===== src/rtl/mips_pkg.sv =====
// Shared MIPS decode constants and register-read classification helpers
// used by the IF/ID buffer and its hazard detector.
package mips_pkg;

  localparam logic [5:0] OP_RTYPE = 6'b000000;
  localparam logic [5:0] OP_BEQ   = 6'b000100;
  localparam logic [5:0] OP_SW    = 6'b101011;
  localparam logic [5:0] OP_LW    = 6'b100011;
  localparam logic [5:0] OP_ADDI  = 6'b001000;
  localparam logic [5:0] OP_J     = 6'b000010;

  localparam logic [31:0] NOP_WORD = 32'h0000_0000;

  localparam int OP_HI = 31;
  localparam int OP_LO = 26;
  localparam int RS_HI = 25;
  localparam int RS_LO = 21;
  localparam int RT_HI = 20;
  localparam int RT_LO = 16;

  // Only two-source formats read rt; everything except j reads rs.
  function automatic logic op_reads_rt(input logic [5:0] op);
    logic r;
    case (op)
      OP_RTYPE, OP_BEQ, OP_SW: r = 1'b1;
      default:                 r = 1'b0;
    endcase
    return r;
  endfunction

  function automatic logic op_reads_rs(input logic [5:0] op);
    logic r;
    case (op)
      OP_J:    r = 1'b0;
      default: r = 1'b1;
    endcase
    return r;
  endfunction

endpackage


===== src/rtl/hazard_detect.sv =====
// Load-use hazard detector: flags when the instruction in ID reads the
// register that the load currently in EX is about to write.
module hazard_detect
  import mips_pkg::*;
#(
  parameter int WIDTH = 32
) (
  input  logic [WIDTH-1:0] id_instr,
  input  logic             id_valid,
  input  logic             idex_memRead,
  input  logic [4:0]       idex_rt,
  output logic             hazard
);

  logic [5:0] opcode_s;
  logic [4:0] rs_s;
  logic [4:0] rt_s;
  logic       rs_match_s;
  logic       rt_match_s;
  logic       unused_imm_s;

  assign unused_imm_s = ^id_instr[RT_LO-1:0];

  // Decode source fields and compare against the pending load destination.
  always_comb begin
    opcode_s   = id_instr[OP_HI:OP_LO];
    rs_s       = id_instr[RS_HI:RS_LO];
    rt_s       = id_instr[RT_HI:RT_LO];
    rs_match_s = op_reads_rs(opcode_s) & (rs_s == idex_rt);
    rt_match_s = op_reads_rt(opcode_s) & (rt_s == idex_rt);
    hazard     = id_valid & idex_memRead & (idex_rt != 5'd0) &
                 (rs_match_s | rt_match_s);
  end

endmodule


===== src/rtl/if_id_hazard_buffer.sv =====
// IF/ID pipeline register with load-use stall, taken-branch squash and
// saturating stall/flush performance counters.
module if_id_hazard_buffer #(
  parameter int               WIDTH    = 32,
  parameter int               CNT_W    = 16,
  parameter logic [WIDTH-1:0] NOP_WORD = WIDTH'(mips_pkg::NOP_WORD)
) (
  input  logic             clk,
  input  logic             reset,
  input  logic [WIDTH-1:0] if_instr,
  input  logic [WIDTH-1:0] if_add_pc,
  input  logic             idex_memRead,
  input  logic [4:0]       idex_rt,
  input  logic             branch_taken,
  output logic [WIDTH-1:0] id_instr,
  output logic [WIDTH-1:0] id_add_pc,
  output logic             id_valid,
  output logic             pc_write,
  output logic             ctrl_bubble,
  output logic [CNT_W-1:0] stall_cnt,
  output logic [CNT_W-1:0] flush_cnt
);

  localparam logic [CNT_W-1:0] CNT_MAX = {CNT_W{1'b1}};

  logic [WIDTH-1:0] id_instr_r;
  logic [WIDTH-1:0] id_add_pc_r;
  logic             id_valid_r;
  logic [CNT_W-1:0] stall_cnt_r;
  logic [CNT_W-1:0] flush_cnt_r;
  logic             hazard_s;
  logic             stall_s;

  hazard_detect #(.WIDTH(WIDTH)) u_hazard_detect (
    .id_instr     (id_instr_r),
    .id_valid     (id_valid_r),
    .idex_memRead (idex_memRead),
    .idex_rt      (idex_rt),
    .hazard       (hazard_s)
  );

  // A taken branch overrides any stall request in the same cycle.
  assign stall_s = hazard_s & ~branch_taken;

  // Pipeline register: reset > flush > stall > load.
  always_ff @(posedge clk) begin
    if (reset) begin
      id_instr_r  <= NOP_WORD;
      id_add_pc_r <= {WIDTH{1'b0}};
      id_valid_r  <= 1'b0;
    end else if (branch_taken) begin
      id_instr_r  <= NOP_WORD;
      id_add_pc_r <= if_add_pc;
      id_valid_r  <= 1'b0;
    end else if (stall_s) begin
      id_instr_r  <= id_instr_r;
      id_add_pc_r <= id_add_pc_r;
      id_valid_r  <= id_valid_r;
    end else begin
      id_instr_r  <= if_instr;
      id_add_pc_r <= if_add_pc;
      id_valid_r  <= 1'b1;
    end
  end

  // Saturating performance counters, cleared only by reset.
  always_ff @(posedge clk) begin
    if (reset) begin
      stall_cnt_r <= {CNT_W{1'b0}};
      flush_cnt_r <= {CNT_W{1'b0}};
    end else begin
      if (stall_s && (stall_cnt_r != CNT_MAX)) begin
        stall_cnt_r <= stall_cnt_r + CNT_W'(1);
      end
      if (branch_taken && (flush_cnt_r != CNT_MAX)) begin
        flush_cnt_r <= flush_cnt_r + CNT_W'(1);
      end
    end
  end

  // Fetch/decode control derived from registered state and EX feedback only.
  always_comb begin
    pc_write    = ~hazard_s | branch_taken;
    ctrl_bubble = hazard_s | ~id_valid_r | branch_taken;
  end

  assign id_instr  = id_instr_r;
  assign id_add_pc = id_add_pc_r;
  assign id_valid  = id_valid_r;
  assign stall_cnt = stall_cnt_r;
  assign flush_cnt = flush_cnt_r;

endmodule


===== config.mk =====
export PLATFORM = ihp-sg13g2
export DESIGN_NAME = if_id_hazard_buffer
export DESIGN_NICKNAME = d
export VERILOG_FILES = /design/src/rtl/mips_pkg.sv /design/src/rtl/hazard_detect.sv /design/src/rtl/if_id_hazard_buffer.sv
export SDC_FILE = /design/constraint.sdc
export NUM_CORES = 1
export LEC_CHECK = 0
export BUFFER_PORTS_ARGS = -buffer_cell sg13g2_buf_2
export CELL_PAD_IN_SITES_DETAIL_PLACEMENT = 0
export CELL_PAD_IN_SITES_GLOBAL_PLACEMENT = 1
export CORE_MARGIN = 20
export CORE_UTILIZATION = 36
export CTS_CLUSTER_DIAMETER = 100
export DETAILED_ROUTE_END_ITERATION = 8
export PLACE_DENSITY_LB_ADDON = 0.08
export SYNTH_ARGS = -nofsm -noshare
export SYNTH_HDL_FRONTEND = slang
export SYNTH_SLANG_ARGS = --single-unit

===== constraint.sdc =====
create_clock -name clk -period 1.46 [get_ports clk]
set_input_delay 0.292 -clock clk [delete_from_list [all_inputs] [get_ports clk]]
set_output_delay 0.292 -clock clk [all_outputs]
set_load 0.02 [all_outputs]

==> results.yml <==
finish:
  finalNonFillerCells: 857
  final_cell_area_mm2: 0.0137
  fillers: 1245
  drive_gt1_frac: 0.422
  fin_nets: 917
  insertedDiodeCount: 0
  syn_to_final_growth_pct: 60.4
  layout_common_cells: "buf_2, tiehi, dfrbpq_1"
  ff_latch_area_mm2: 0.00477
  final_common_cell: "buf_2"
  multiInputGateArea_mm2: 0.00386
power:
  p_per_area_mw_per_mm2: 485
  power_leakage_nw: 708
  ir_drop_uv: 6010
status:
  violations: "fanout limit, setup timing"
  outcome: "complete, but fails checks"
worst_setup_path:
  timing.rr.start: "id_instr[20]"
  cpLargestDelayFamily: "simple AND/OR/NAND/NOR gates"
  critPathArrivalTime_ns: 1.38
  r2r_cells: 14
  cp-startpoint: "id_instr[20]"
  cpPeakStageDelay_ns: 0.19
  ff2ff_setup_slack_ns: -0.10
  path_cells: "xor2_1 > nor4_2 > nand3_1 > a221oi_1 > buf_2 > nand2b_1 > buf_2"
  cpMostUsedCell: "buf_2"
  worst-path-max-fanout: 2
  worstSetupPathType: "register to output port"
  cp_slowest_cell: "dfrbpq_2"
  reg2reg_to: "id_add_pc[25]"
  worst_ep_required_time_ns: 1.17
  critPathLaunchType: "register"
  end_kind: "output port"
  critPathBufInv: 2
timing:
  clock_skew_ns: 0.00628
  setup_violations: 66
  min_period_over_period: 1.14
  slew_viol_final: 0
  fin_hold_ws_ns: 0.163
  hold_viol: 0
  worst-slew-pin-transition_ns: 0.237
  max_freq_mhz: 598
  setup_ws_ns: -0.211
  relSlewSlack: 0.905
  drv_fanout: 1
  rsz0062_at_grt: "yes"
  min_period_ns: 1.67
routing:
  wirelength_um: 20300
  drc: 0
  vias_per_cell: 4.90
  final_antenna_net_count: 0
  route.metal3.wl_um: 8310
  drtIter0Drc: 121
  wl_metal4_um: 173
  avgRoutedWirePerCell_um: 23.7
  via_count: 4201
  dr.pass1.iters: 4
  metal2_length_um: 11800
flow_run:
  drv_cap: 0
synthesis:
  synth_cell_types: 32
  ys_ff_latch: 97
  synth_top_area_share: 0.557
  synth_cells: 504
  yosysWarnings: 1
  synth_area_per_cell_um2: 16.9
  yosys.area.top_type: "dfrbpq_1"
  synth.area.top_cells: "dfrbpq_1, nand2_1, a21oi_1, nand2b_1, xor2_1"
  mappedNetlistArea_mm2: 0.00853
  ys.flop_type: "dfrbpq_1"
  yosysSeqAreaShare: 0.557
clocking:
  clockBufferDepth: 2
  worstSkewPairLatency_ns: 0.30
  htreeDepth: 4
  cts_tree: "done"
  clock-root-buffer: "buf_8"
  cts.sinks: 97
  cts_buffers: 17
  clk_pin_slew_ns: 0.03
placed_design:
  place_hpwl_um: 15500
  gp_congestion: 0.551
  portBuffers: 171
  dp.cells: 797
  place_area_mm2: 0.0111
worst_hold_path:
  min_path_type: "input pin to register"
  min_delay_path_depth: 3
  hp-start: "if_add_pc[6]"
  min_to: "id_add_pc[6]"
global_routing:
  grt_usage: 0.0686
  grt_antenna_before_repair: 0
  grt_pass1_vias: 4245
  grt_overflow: 0
  grt_max_degree: 17
  grt_first_pass_wirelength_um: 28700
die:
  tap_cells: 0
  coreArea_mm2: 0.0232
  die_area_mm2: 0.0376
  ios: 172
  start_util: 0.367
  rows: 40
  die_h_um: 194
  die_x_um: 194
==> timing repair <==
| item | in CTS | in global routing |
|---|---|---|
| hold buffers | 0 | 0 |
| gates resized for setup | 25 | 182 |
| setup endpoints to repair | 21 | 79 |
| pin swaps | 7 | 65 |
| setup buffers | 13 | 18 |
==> logic make-up (layout without fill, tap and decap cells) <==
kind of cell	Yosys count	after routing	synth area share
AOI/OAI and AO/OA	89	89	0.0962
xor gates and xnor gates	20	20	0.0340
buffers and inverters	47	304	0.0521
DFF	97	97	0.557
muxes	7	7	0.0149
other	1	97	0.000851
and+or+nand+nor	243	243	0.245
==> metal layers <==
metal,global-route usage,vias up,share of wire
Metal5,0,-,0
Metal3,0.105,34,0.41
Metal4,0,0,0.0085
Metal2,0.177,1811,0.58
Metal1,-,2356,-
==> Yosys cell counts, types with 2 or more instances <==
cell / instances
xor2_1: 14
nand3b_1: 2
nand4_1: 10
buf_2: 7
and3_1: 5
dfrbpq_1: 97
nor2_1: 26
a21o_1: 2
nor4_1: 2
nor3_1: 13
nor2b_1: 10
mux2_1: 7
and4_1: 6
o21ai_1: 9
nand2b_1: 33
nand3_1: 16
and2_1: 6
buf_1: 17
buf_8: 5
a21oi_1: 77
inv_1: 13
nand2_1: 105
xnor2_1: 6
or3_1: 5
buf_4: 4
==> state kept, by name (all words and copies together) (netlist names) <==
register / flops
flush_cnt: 16
id_instr: 32
stall_cnt: 16
id_add_pc: 32
id_valid: 1
==> layout make-up <==
class,instances,share of cell area
clock buffer,17,0.0548
inverter,14,0.00650
multi-input combinational,359,0.282
timing repair buffer,258,0.251
sequential,97,0.348
clock inverter,15,0.00597
tie,97,0.0515
==> worst max path at each step <==
| stage | depth (start not counted) | slack, ns | endpoint |
|---|---|---|---|
| detailed placement | 11 | -0.22 | id_instr[15] |
| global placement | 12 | -0.12 | id_add_pc[24] |
| floorplan | 7 | 0.003 | ctrl_bubble |
| CTS | 7 | -0.22 | ctrl_bubble |
| finish | 7 | -0.21 | ctrl_bubble |
| global route | 7 | -0.29 | ctrl_bubble |
==> metrics by stage <==
step / utilization / total power (W) / worst slack [ns] / TNS (ns)
after floorplan: - / 0.00392 / 0.00343 / 0
after global placement: 0.475 / 0.00410 / -0.115 / -5.03
after detailed placement: 0.476 / 0.00410 / -0.219 / -8.64
after CTS: 0.522 / 0.00665 / -0.217 / -2.16
after global routing: 0.589 / 0.00684 / -0.294 / -9.42
final: 0.589 / 0.00663 / -0.211 / -3.07
==> power breakdown <==
| part | internal (W) | total, W | switching [W] |
|---|---|---|---|
| combinational | 0.000175 | 0.000396 | 0.000221 |
| clock | 0.00167 | 0.00251 | 0.000834 |
| sequential | 0.00369 | 0.00373 | 0.0000428 |
==> worst reg2reg max path: stages, from the launching register on <==
cell and delay, ns:
dfrbpq_2 0.19, xor2_1 0.11, nor4_2 0.18, buf_1 0.11, nand4_1 0.13, nand2_2 0.08, buf_8 0.10, buf_8 0.07
buf_8 0.06, buf_16 0.07, buf_16 0.07, buf_1 0.08, buf_1 0.08, nand2_2 0.05, a21oi_2 0.06
Note: power is estimated with default switching activity, not from simulation.
